`src/rtl/hba_master.sv`:
```
// hba_master: HBA bus initiator that runs one host command per bus transaction,
// with arbitration, acknowledge wait and a request-to-ack timeout.
module hba_master #(
  parameter int DBUS_WIDTH     = 8,
  parameter int ADDR_WIDTH     = 12,
  parameter int TIMEOUT_CYCLES = 255
) (
  input  logic                  hba_clk,
  input  logic                  hba_reset,
  input  logic                  cmd_valid,
  output logic                  cmd_ready,
  input  logic                  cmd_rnw,
  input  logic [ADDR_WIDTH-1:0] cmd_addr,
  input  logic [DBUS_WIDTH-1:0] cmd_wdata,
  output logic                  rsp_valid,
  output logic [DBUS_WIDTH-1:0] rsp_data,
  output logic                  rsp_timeout,
  output logic                  hba_mreq,
  input  logic                  hba_mgrant,
  output logic                  hba_select,
  output logic                  hba_rnw,
  output logic [ADDR_WIDTH-1:0] hba_abus_master,
  output logic [DBUS_WIDTH-1:0] hba_dbus_master,
  input  logic                  hba_xferack,
  input  logic [DBUS_WIDTH-1:0] hba_dbus
);
  typedef enum logic [1:0] {IDLE, REQ, XFER, DONE} state_t;
  state_t                state_q, state_d;
  logic                  rnw_q, to_q;
  logic [ADDR_WIDTH-1:0] addr_q;
  logic [DBUS_WIDTH-1:0] wdata_q, rdata_q;
  logic [15:0]           cnt_q;
  logic                  ack, expire;
  assign ack    = state_q == XFER && hba_xferack;
  assign expire = cnt_q + 16'd1 == 16'(TIMEOUT_CYCLES);
  // Counter idles at zero so it is already cleared when a command is accepted.
  always_ff @(posedge hba_clk) begin
    if (hba_reset) begin
      state_q <= IDLE;
      cnt_q   <= '0;
      rnw_q   <= 1'b0;
      addr_q  <= '0;
      wdata_q <= '0;
      rdata_q <= '0;
      to_q    <= 1'b0;
    end else begin
      state_q <= state_d;
      cnt_q   <= state_q == IDLE ? '0 : cnt_q + 16'd1;
      if (cmd_valid && cmd_ready) begin
        rnw_q   <= cmd_rnw;
        addr_q  <= cmd_addr;
        wdata_q <= cmd_wdata;
      end
      if (state_d == DONE) begin
        rdata_q <= ack && rnw_q ? hba_dbus : '0;
        to_q    <= !ack;
      end
    end
  end
  // An ack arriving on the expiry cycle still completes the transfer.
  always_comb begin
    state_d = state_q == IDLE ? (cmd_valid ? REQ : IDLE) :
              state_q == REQ  ? (expire ? DONE : hba_mgrant ? XFER : REQ) :
              state_q == XFER ? (ack || expire ? DONE : XFER) : IDLE;
  end
  always_comb begin
    cmd_ready       = state_q == IDLE;
    hba_mreq        = state_q == REQ || state_q == XFER;
    hba_select      = state_q == XFER;
    hba_rnw         = hba_select && rnw_q;
    hba_abus_master = hba_select ? addr_q : '0;
    hba_dbus_master = hba_select && !rnw_q ? wdata_q : '0;
    rsp_valid       = state_q == DONE;
    rsp_data        = rdata_q;
    rsp_timeout     = to_q;
  end
endmodule

```
`config.mk`:
```
export PLATFORM = asap7
export DESIGN_NAME = hba_master
export DESIGN_NICKNAME = d
export VERILOG_FILES = /design/src/rtl/hba_master.sv
export SDC_FILE = /design/constraint.sdc
export NUM_CORES = 1
export LEC_CHECK = 0
export ABC_AREA = 1
export ABC_CLOCK_PERIOD_IN_PS = 940
export BUFFER_PORTS_ARGS = -buffer_cell BUFx4_ASAP7_75t_R
export CAP_MARGIN = 20
export CORE_UTILIZATION = 59
export CORNER = TC
export CTS_BUF_LIST = BUFx16f_ASAP7_75t_R
export DETAILED_ROUTE_END_ITERATION = 10
export PLACE_DENSITY = 0.87
export SYNTH_ARGS = -nofsm -noshare
export SYNTH_HDL_FRONTEND = slang
export SYNTH_SLANG_ARGS = --single-unit
```
`constraint.sdc`:
```
# times in ps, capacitances in fF
create_clock -name hba_clk -period 940 [get_ports hba_clk]
set_input_delay 188 -clock hba_clk [delete_from_list [all_inputs] [get_ports hba_clk]]
set_output_delay 188 -clock hba_clk [all_outputs]
set_load 1 [all_outputs]
```
==> results of run 1 <==
-- final timing paths --
check | slack, ps | cells past startpoint | to | from
setup / recovery | 458 | 5 | hba_mreq | state_q[1]
hold / removal | 54 | 1 | rsp_timeout | rsp_timeout
setup reg to reg | 565 | 3 | addr_q[0] | state_q[0]
hold reg to reg | 54 | 1 | rsp_timeout | rsp_timeout
-- logic make-up (layout without fill, tap and decap cells) --
kind of cell,count (synthesis),count (layout)
AND/OR/NAND/NOR,111,111
buffers and inverters,66,126
flip-flops,48,48
XOR/XNOR,6,6
AO/OA/AOI/OAI,74,74
-- metrics by stage --
| stage | std cells | utilization | hold slack, ps | area, um^2 |
|---|---|---|---|---|
| final | 421 | 0.775 | 54.1 | 45.9 |
| after CTS | 421 | 0.775 | 54.2 | 45.9 |
| after global placement | 413 | 0.745 | 54.7 | 44.1 |
| after global routing | 421 | 0.775 | 55.9 | 45.9 |
| after detailed placement | 413 | 0.745 | 53.3 | 44.1 |
| after floorplan | 305 | - | 51.4 | 36.8 |
-- placed cells by master (no fill, tap or decap), types with 4 or more instances in the layout --
| cell | count |
|---|---|
| AOI21x1 | 13 |
| INVx2 | 4 |
| AND2x2 | 10 |
| BUFx4 | 67 |
| AND3x1 | 28 |
| BUFx16f | 5 |
| OAI21x1 | 14 |
| NOR2x1 | 33 |
| AO21x1 | 4 |
| OA21x2 | 42 |
| NAND2x1 | 27 |
| INVx1 | 50 |
| DFFHQNx1 | 48 |
-- registers in the layout, indices dropped and copies added (netlist names) --
name	count
addr_q	12
cnt_q	16
rnw_q	1
rsp_data	8
rsp_timeout	1
state_q	2
wdata_q	8
-- power by group through the flow --
stage / sequential [uW] / clock (uW) / combinational [uW]
after floorplan: 67.6 / 0 / 15.9
after global placement: 68.6 / 0 / 20.7
after detailed placement: 68.6 / 0 / 21.0
after CTS: 67.1 / 60.7 / 21.1
after global routing: 67.2 / 62.7 / 22.0
final: 67.1 / 60.5 / 21.0
-- routing by layer --
| layer | vias up | routed length [um] |
|---|---|---|
| M2 | 1347 | 261 |
| M6 | 0 | 0 |
| M5 | 0 | 31 |
| M3 | 135 | 316 |
| M1 | 1078 | - |
| M4 | 44 | 60 |
| M7 | - | 0 |
-- layout make-up --
type                       instances  area, um^2
timing repair buffer              67        6.84
multi-input combinational        191        19.4
clock inverter                     3       0.175
tap                               56        1.63
clock buffer                       5        1.60
inverter                          51        2.25
fill                             308        13.3
sequential                        48        14.0
==> metrics.md, run 1 <==
| Metric | Value |
|---|---|
| Status | finished clean |
| Root Driver | BUFx16f |
| Gr ovfl total | 0 |
| Routed Wire Length | 669 um |
| Full die area | 98.0 um^2 |
| Net Switching | 34.9 uW |
| Pre-CTS setup slack | 484 ps |
| Postcts setup bufs | 0 |
| Flop pwr share | 0.451 |
| Setup TNS | 0 ps |
| Sequential-to-total area share from yosys stat | 0.380 |
| Clock power share | 0.407 |
| Syn Nets | 339 |
| PwrDens | 3240 nW/um^2 |
| Placer Congestion | 0.566 |
| Total power | 149 uW |
| Most common cell on crit path | INVx1 |
| Most numerous cell in the Yosys netlist | INVx1 |
| Mapped Cells | 305 |
| Worst setup SP type | register |
| Worst stage delay on the critical path | 63 ps |
| Sw Ratio | 0.235 |
| Worst-path cell chain | INVx1, AND2x2, NOR2x1, INVx1, BUFx4 |
| DRC | 0 |
| Vias in the first global route | 2475 |
| Vias per cell | 6.19 |
| IO buf count | 67 |
| Initial DRC count | 42 |
| Synth top area share | 0.380 |
| Share of layout cells above drive strength 1 | 0.386 |
| Area Overhead vs Synth | 24.7% |
| Final Worst Setup Slack | 458 ps |
| Unique masters post-synth | 21 |
| M4 GRT Util | 0.0384 |
| WL per Instance | 1.59 um |
| Largest net degree at the start of global routing | 24 |
| Worst-path maximum fanout | 15 |
| Ant. Diodes | 0 |
| M3 Resource Use GR | 0.166 |
| GRT M2 Usage | 0.187 |
| Pleak | 0.0446 uW |
| Critical Path End Type | output port |
| DRT Pass-1 Iters | 4 |
| Worst-Skew Late Latency | 41 ps |
| Unrepaired setup endpoints after global routing | false |
| Setup Viol. Count Final | 0 |
| Peak VDD IR | 1.35 mV |
| # rows | 28 |
| Die H | 9.90 um |
| Worst Tran Pin Value | 161 ps |
| Fraction of the mapped netlist area in compound gates | 0.215 |
| Max_cap viols | 0 |
| Hold Path Class | register to register |
| Area leader, netlist | DFFHQNx1 |
| DR vias | 2604 |
| Max Fclk | 2070 MHz |
| CTS tree | done |
| Yosys warnings | 1 |
| Die W | 9.90 um |
| TritonCTS buffer count | 5 |
| Combinational Power Share | 0.141 |
| Synth Register Bits | 48 |
| Starting Density | 0.622 |
| Largest family of logic cells by synthesized area | simple AND/OR/NAND/NOR gates |
| Busiest layer in global routing | M2 |
| Simple-gate share of the synthesized area | 0.286 |
| Synthesized cell area | 36.8 um^2 |
| Post-DP HPWL | 517 um |
| Xor/xnor share of the synthesized area | 0.0261 |
| CP Data Required Time | 752 ps |
| Internal power | 114 uW |
| Sinks on the clock net | 48 |
| Arr. time, crit path | 294 ps |
| Detail Route Antenna Nets | 0 |
| Clock buffer depth | 2 |
| # H-tree levels | 2 |
| Post-synthesis adder-cell area fraction | 0 |
| Ys flop type | DFFHQNx1 |
| CP bufs+invs | 3 |
| Avg Cell Area, Syn | 0.121 um^2 |
| FFs w/ async S/R, synth | 0 |
| CP max stage cell | DFFHQNx1 |
| Max Slew Vio Count | 0 |
| Worst relative slew slack | 0.498 |
| Fin crit share | 0.513 |
| Clock Pin Slew Worst Setup and Hold Paths | 12 ps |
| Synth cell count leaders | 50 x INVx1, 48 x DFFHQNx1, 42 x OA21x2 |
| GRT Util Overall | 0.0865 |
| Critical path class | register to output port |
| Hold Fails Final Rpt | 0 |
| First-pass GRT wire length | 1110 um |
| Post-route minimum period | 482 ps |
| Area contributors post-synth | DFFHQNx1 38%, OA21x2 12%, NOR2x1 7.8% |
| Post-CTS sizing | 0 |
| # nets final | 398 |
| Io pins | 68 |
| Delay-heaviest family, CP | buffers and inverters |
| Core Footprint | 59.2 um^2 |
| Clock Skew | 3.10 ps |
| Post-CTS Hold Buffers | 0 |
Power figures use the tool's default switching activity.
==> run 2, diff against run 1 <==
--- a/config.mk
+++ b/config.mk
@@ -6,14 +6,14 @@
 export NUM_CORES = 1
 export LEC_CHECK = 0
 export ABC_AREA = 1
-export ABC_CLOCK_PERIOD_IN_PS = 940
+export ABC_CLOCK_PERIOD_IN_PS = 440
 export BUFFER_PORTS_ARGS = -buffer_cell BUFx4_ASAP7_75t_R
 export CAP_MARGIN = 20
-export CORE_UTILIZATION = 59
+export CORE_UTILIZATION = 49
 export CORNER = TC
 export CTS_BUF_LIST = BUFx16f_ASAP7_75t_R
 export DETAILED_ROUTE_END_ITERATION = 10
-export PLACE_DENSITY = 0.87
+export PLACE_DENSITY = 0.77
 export SYNTH_ARGS = -nofsm -noshare
 export SYNTH_HDL_FRONTEND = slang
 export SYNTH_SLANG_ARGS = --single-unit
==> constraint.sdc (replaced) <==
# times in ps, capacitances in fF
create_clock -name hba_clk -period 440 [get_ports hba_clk]
set_input_delay 88 -clock hba_clk [delete_from_list [all_inputs] [get_ports hba_clk]]
set_output_delay 88 -clock hba_clk [all_outputs]
set_load 1 [all_outputs]
==> run 2 against run 1 <==
  * Flip-flop and latch count stayed put
  * Global-route usage is 1.1 points lower
  * Non-clock buffer count is 3 higher
  * Highest routed layer unchanged
  * Critical path depth is 6 higher
  * Via count is 0.35% lower
  * Hold slack worse by 0.68 ps
  * Clock skew is 0.97 ps lower
  * Sequential share of layout area is 0.42 points lower
  * Die area is 16% higher
  * Core utilization is 13 points lower
==> metrics.md, run 2 (same netlist as run 1, synthesis figures left out) <==
| Metric | Value |
|---|---|
| Most common cell after layout, fill and taps aside | BUFx4 |
| DR vias | 2595 (-0.35%) |
| Postcts setup bufs | 0 (unchanged) |
| Initial DRC count | 16 (-62%) |
| Combinational Power Share | 0.140 (about the same) |
| Max Fclk | 2730 MHz |
| Clock Skew | 2.14 ps (-0.968 ps) |
| Unrepaired setup endpoints after global routing | false |
| # nets final | 401 (+0.75%) |
| Multi-input gate area | 19.4 um^2 (unchanged) |
| Max Slew Vio Count | 0 (unchanged) |
| Top reg by flops | cnt_q |
| Vias per cell | 6.05 (-2.2%) |
| Post-CTS Hold Buffers | 0 (unchanged) |
| Vias in the first global route | 2508 (+1.3%) |
| Worst-Skew Late Latency | 40 ps (about the same) |
| Max_cap viols | 0 (unchanged) |
| Io pins | 68 (unchanged) |
| Setup Viol. Count Final | 0 (unchanged) |
| Internal power | 258 uW (+130%) |
| Worst-path maximum fanout | 10 (-5) |
| Gr ovfl total | 0 (unchanged) |
| Post-DP HPWL | 508 um (-1.9%) |
| Routed Wire Length | 666 um (-0.45%) |
| Clock power share | 0.433 (+0.026) |
| Pleak | 0.0454 uW (+1.9%) |
| Critical path class | register to register |
| WHS Endpoint | rsp_timeout |
| Fin crit share | 0.833 |
| Sinks on the clock net | 48 (unchanged) |
| Full die area | 114 um^2 (+16%) |
| Setup TNS | 0 ps (unchanged) |
| DRT Pass-1 Iters | 4 (unchanged) |
| Status | finished clean |
| First-pass GRT wire length | 1090 um (-1.4%) |
| Peak VDD IR | 2.23 mV (+65%) |
| WL per Instance | 1.55 um (-2.3%) |
| FF-to-FF path depth | 11 (+8) |
| # rows | 31 (+11%) |
| Die W | 10.7 um (+7.8%) |
| Area Overhead vs Synth | 26.4% |
| Worst r2r dst | rsp_data[3] |
| Root Driver | BUFx16f |
| Die H | 10.7 um (+7.8%) |
| Flop pwr share | 0.427 (-0.024) |
| Starting Density | 0.509 (-0.113) |
| Sw Ratio | 0.225 (-0.00971) |
| GRT Util Overall | 0.0753 (-0.0112) |
| # H-tree levels | 2 (unchanged) |
| Hold path start | rsp_timeout |
| IO buf count | 67 (unchanged) |
| Clock buffer depth | 2 (unchanged) |
| Net Switching | 75.0 uW (+110%) |
| TritonCTS buffer count | 5 (unchanged) |
| FF-to-FF Start | cnt_q[0] |
| Worst Tran Pin Value | 149 ps (-11.9 ps) |
| CP Data Required Time | 467 ps (-285 ps) |
| Post-route minimum period | 367 ps |
| Hold Path Class | register to register |
| Worst hold stages | 1 (unchanged) |
| Clock Pin Slew Worst Setup and Hold Paths | 12 ps (about the same) |
| Post-CTS sizing | 0 (unchanged) |
| Worst relative slew slack | 0.535 (+0.0373) |
| PwrDens | 7150 nW/um^2 (+120%) |
| Core Footprint | 72.3 um^2 (+22%) |
| DRC | 0 (unchanged) |
| Worst R2R Setup Slack | 73 ps (-492 ps) |
| Largest net degree at the start of global routing | 23 (-4.2%) |
| Most frequent cells in the layout | 67 x BUFx4, 50 x INVx1, 48 x DFFHQNx1 |
| Regs by FF count | cnt_q x16, addr_q x12 |
| Number of flip-flops in the largest register | 16 (unchanged) |
| Placer Congestion | 0.571 (+0.92%) |
| Critical Path End Type | register |
| CTS tree | done |
| Share of layout cells above drive strength 1 | 0.390 (+0.00334) |
| Register area | 14.0 um^2 (unchanged) |
| Hold Fails Final Rpt | 0 (unchanged) |
| Worst setup SP type | register |
| Final design utilization | 0.643 (-0.132) |
| Ant. Diodes | 0 (unchanged) |
| Filler Cell Count | 397 (+29%) |
| Detail Route Antenna Nets | 0 (unchanged) |
| Arr. time, crit path | 394 ps (+100 ps) |
[run 2: cell count changes in the layout (fill, tap and decap cells not counted), sizes merged]
cell	delta
INV	-2
BUF	+4
[run 2: worst max-delay path: stages (launching register included)]
cell,delay (ps)
DFFHQNx1,71
NOR2x2,33
NAND2x2,33
NOR2x2,23
XOR2x2,34
NAND2x1,20
NOR2x1,15
NAND2x1,19
OAI21x1,13
AOI21x1,53
OAI21x1,22
AOI21x1,14
[run 2: worst max-delay path by stage]
stage,startpoint,end,cells past startpoint
finish,cnt_q[0],rsp_data[3],11
global route,cnt_q[0],rsp_data[4],11
CTS,cnt_q[0],rsp_data[3],11
detailed placement,cnt_q[0],rsp_data[3],11
global placement,cnt_q[0],rsp_data[7],11
floorplan,cnt_q[0],rsp_data[0],11
[run 2: layout make-up]
type / count / share of cell area
clock buffers: 6 / 0.0414
clock inverters: 1 / 0.00125
inverters: 51 / 0.0483
multi-input cells: 191 / 0.417
flip-flops and latches: 48 / 0.301
well taps: 62 / 0.0389
repair buffers: 70 / 0.153
[run 2: power by group through the flow]
stage / sequential [uW] / combinational, uW / clock (uW)
2_1_floorplan: 144 / 34.0 / 0
3_3_place_gp: 145 / 46.6 / 0
3_5_place_dp: 145 / 46.7 / 0
4_1_cts: 142 / 46.9 / 145
5_1_grt: 142 / 48.8 / 149
6_report: 142 / 46.7 / 144
[run 2: routing by layer]
metal  wire length, um  vias up  track usage
M1                   -     1083            -
M2                 248     1331        0.153
M3                 318      131        0.149
M4                  62       50       0.0382
M5                  35        0       0.0296
M6                   0        0            0
M7                   0        -            0
[run 2: stage by stage]
step	worst slack, ps	cells	area, um^2	hold slack, ps	power [uW]
final	73.3	429	46.5	53.5	333
after global routing	58.1	429	46.5	55.9	340
after CTS	72.8	429	46.5	53.9	334
after detailed placement	69.0	422	44.5	53.8	192
after global placement	75.3	422	44.5	53.1	192
after floorplan	91.2	305	36.8	51.4	179
==> run 3, diff against run 2 <==
--- a/config.mk
+++ b/config.mk
@@ -6,7 +6,7 @@
 export NUM_CORES = 1
 export LEC_CHECK = 0
 export ABC_AREA = 1
-export ABC_CLOCK_PERIOD_IN_PS = 440
+export ABC_CLOCK_PERIOD_IN_PS = 310
 export BUFFER_PORTS_ARGS = -buffer_cell BUFx4_ASAP7_75t_R
 export CAP_MARGIN = 20
 export CORE_UTILIZATION = 49
==> constraint.sdc (replaced) <==
# times in ps, capacitances in fF
create_clock -name hba_clk -period 310 [get_ports hba_clk]
set_input_delay 62 -clock hba_clk [delete_from_list [all_inputs] [get_ports hba_clk]]
set_output_delay 62 -clock hba_clk [all_outputs]
set_load 1 [all_outputs]
==> run 3 against run 2 <==
  * The flow now finishes with violations (setup timing)
  * Sequential power is 42% higher
  * Hold slack worse by 2.4 ps
  * First-iteration DRC count grew to 3.3 times the previous value
  * Clock power is 29% higher
  * Largest cell class unchanged
  * Highest routed layer unchanged
==> metrics.md, run 3 (same netlist as run 1, synthesis figures left out) <==
| Metric | Value |
|---|---|
| Max Slew Vio Count | 0 (unchanged) |
| Die W | 10.7 um (unchanged) |
| Critical path class | register to register |
| Vias per cell | 5.91 (-2.3%) |
| Pre-CTS setup slack | -22.5 ps (-91.6 ps) |
| Gr ovfl total | 0 (unchanged) |
| Worst hold stages | 2 (+1) |
| Post-route minimum period | 323 ps (-43.5 ps) |
| M4 routed WL | 55 um (-11%) |
| Final Worst Setup Slack | -13.3 ps (-86.5 ps) |
| Die H | 10.7 um (unchanged) |
| FF-to-FF path depth | 12 (+1) |
| Setup TNS | -116 ps (-116 ps) |
| Arr. time, crit path | 351 ps (-43 ps) |
| TritonCTS buffer count | 5 (unchanged) |
| Worst Tran Pin Value | 87.8 ps (-61.0 ps) |
| Placer Congestion | 0.546 (-4.4%) |
| Worst r2r dst | rsp_data[5] |
| Cell Area, Placed | 47.2 um^2 (+5.9%) |
| DRT M2 WL | 266 um (+7.3%) |
| Sinks on the clock net | 48 (unchanged) |
| Hold_ws | 51.1 ps (-2.37 ps) |
| Io pins | 68 (unchanged) |
| Vias in the first global route | 2755 (+9.8%) |
| Post-DP HPWL | 539 um (+6.1%) |
| Top reg by flops | cnt_q |
| CP max stage cell | DFFHQNx1 |
| Starting Density | 0.509 (unchanged) |
| Most common cell on crit path | OAI21x1 |
| Area Overhead vs Synth | 35.3% |
| Worst-path maximum fanout | 5 (-5) |
| Most common cell after layout, fill and taps aside | BUFx4 |
| Worst-path cell chain | NOR2x2, NAND2x2, BUFx3, OAI21x1, NAND3x1, NOR3x1, NAND2x1, OAI21x1, NAND2x2, BUFx6f, OAI21x1, AOI21x1 |
| Peak VDD IR | 4.81 mV (+120%) |
| Share of layout cells above drive strength 1 | 0.443 (+0.0534) |
| IO buf count | 67 (unchanged) |
| Largest net degree at the start of global routing | 23 (unchanged) |
| Critical path depth in cells | 12 (+1) |
| Full die area | 114 um^2 (unchanged) |
| PwrDens | 9230 nW/um^2 (+29%) |
| Critical Path End Type | register |
| Max_cap viols | 0 (unchanged) |
| Worst R2R Setup Slack | -13 ps (-87 ps) |
| CP Data Required Time | 337 ps (-129 ps) |
| Hold path start | hba_reset |
| M3 WL | 337 um (+6.0%) |
| DRC | 0 (unchanged) |
| # nets final | 437 (+9.0%) |
| WHS Endpoint | rsp_data[4] |
| Hold Fails Final Rpt | 0 (unchanged) |
| Total power | 460 uW (+38%) |
| Worst-Skew Late Latency | 42 ps (about the same) |
| Root Driver | BUFx16f |
| WL per Instance | 1.50 um (-3.4%) |
| DRT Pass-1 Iters | 3 (-1) |
| Hold Path Class | primary input to register |
| Setup Viol. Count Final | 9 (+9) |
| CP bufs+invs | 2 (+2) |
| Ant. Diodes | 0 (unchanged) |
| Top sig layer | M5 |
| # rows | 31 (unchanged) |
| Clock buffer depth | 2 (unchanged) |
| DR vias | 2753 (+6.1%) |
| Unrepaired setup endpoints after global routing | true |
| Fin crit share | 1.04 (+0.209) |
| Core Footprint | 72.3 um^2 (unchanged) |
| Status | complete, but fails checks |
| Worst stage delay on the critical path | 62 ps (-9 ps) |
| Clock Pin Slew Worst Setup and Hold Paths | 13 ps (about the same) |
| # H-tree levels | 2 (unchanged) |
| Detail Route Antenna Nets | 0 (unchanged) |
| Clock Skew | 3.23 ps (+1.10 ps) |
| Max Fclk | 3090 MHz (+13%) |
| Worst setup SP type | register |
| Regs by FF count | cnt_q x16, addr_q x12 |
| Routed Wire Length | 699 um (+5.0%) |
| Finished Cell Area | 49.8 um^2 (+7.0%) |
| Most frequent cells in the layout | 67 x BUFx4, 52 x INVx1, 48 x DFFHQNx1 |
| GRT Util Overall | 0.0783 (+0.00302) |
| Delay-heaviest family, CP | simple AND/OR/NAND/NOR gates |
| Initial DRC count | 52 (+36) |
| FF-to-FF Start | cnt_q[0] |
| Pleak | 0.0525 uW (+16%) |
| Failing checks | setup timing |
| Number of flip-flops in the largest register | 16 (unchanged) |
| Worst relative slew slack | 0.726 (+0.191) |
| CTS tree | done |
| First-pass GRT wire length | 1150 um (+5.2%) |
-- run 3: cell type report --
class / count / area (um^2)
clock buffer: 5 / 1.60
clock inverter: 3 / 0.190
fill: 380 / 22.5
inverter: 51 / 2.26
multi-input combinational: 191 / 19.4
sequential: 48 / 14.0
tap: 62 / 1.81
timing repair buffer: 106 / 10.5
-- run 3: routing by layer --
layer / track usage / up-vias
M6: 0 / 0
M4: 0.0335 / 41
M1: - / 1156
M3: 0.157 / 115
M2: 0.159 / 1441
M7: 0 / -
M5: 0.0334 / 0
-- run 3: repair_timing --
| item | CTS | global route |
|---|---|---|
| endpoints found under the setup margin | 10 | 17 |
| setup buffers | 4 | 4 |
| pin swaps | 5 | 2 |
| hold buffers | 0 | 0 |
| resized for setup | 2 | 0 |
-- run 3: worst max path at each step --
stage,slack (ps),startpoint,endpoint
detailed placement,-23,cnt_q[3],rsp_timeout
floorplan,-32,cnt_q[0],rsp_data[0]
global route,-27,cnt_q[6],rsp_data[5]
finish,-13,cnt_q[0],rsp_data[5]
global placement,-20,cnt_q[3],rsp_timeout
CTS,-13,cnt_q[3],rsp_data[6]
-- run 3: through the flow --
stage | utilization | instances
2_1_floorplan | - | 305
3_3_place_gp | 0.652 | 450
3_5_place_dp | 0.652 | 450
4_1_cts | 0.684 | 462
5_1_grt | 0.689 | 466
6_report | 0.689 | 466
-- run 3: power by group --
part / internal [uW] / switching (uW) / total, uW
registers: 197 / 3.83 / 201
logic: 38.9 / 33.9 / 72.8
clock network: 115 / 70.9 / 186
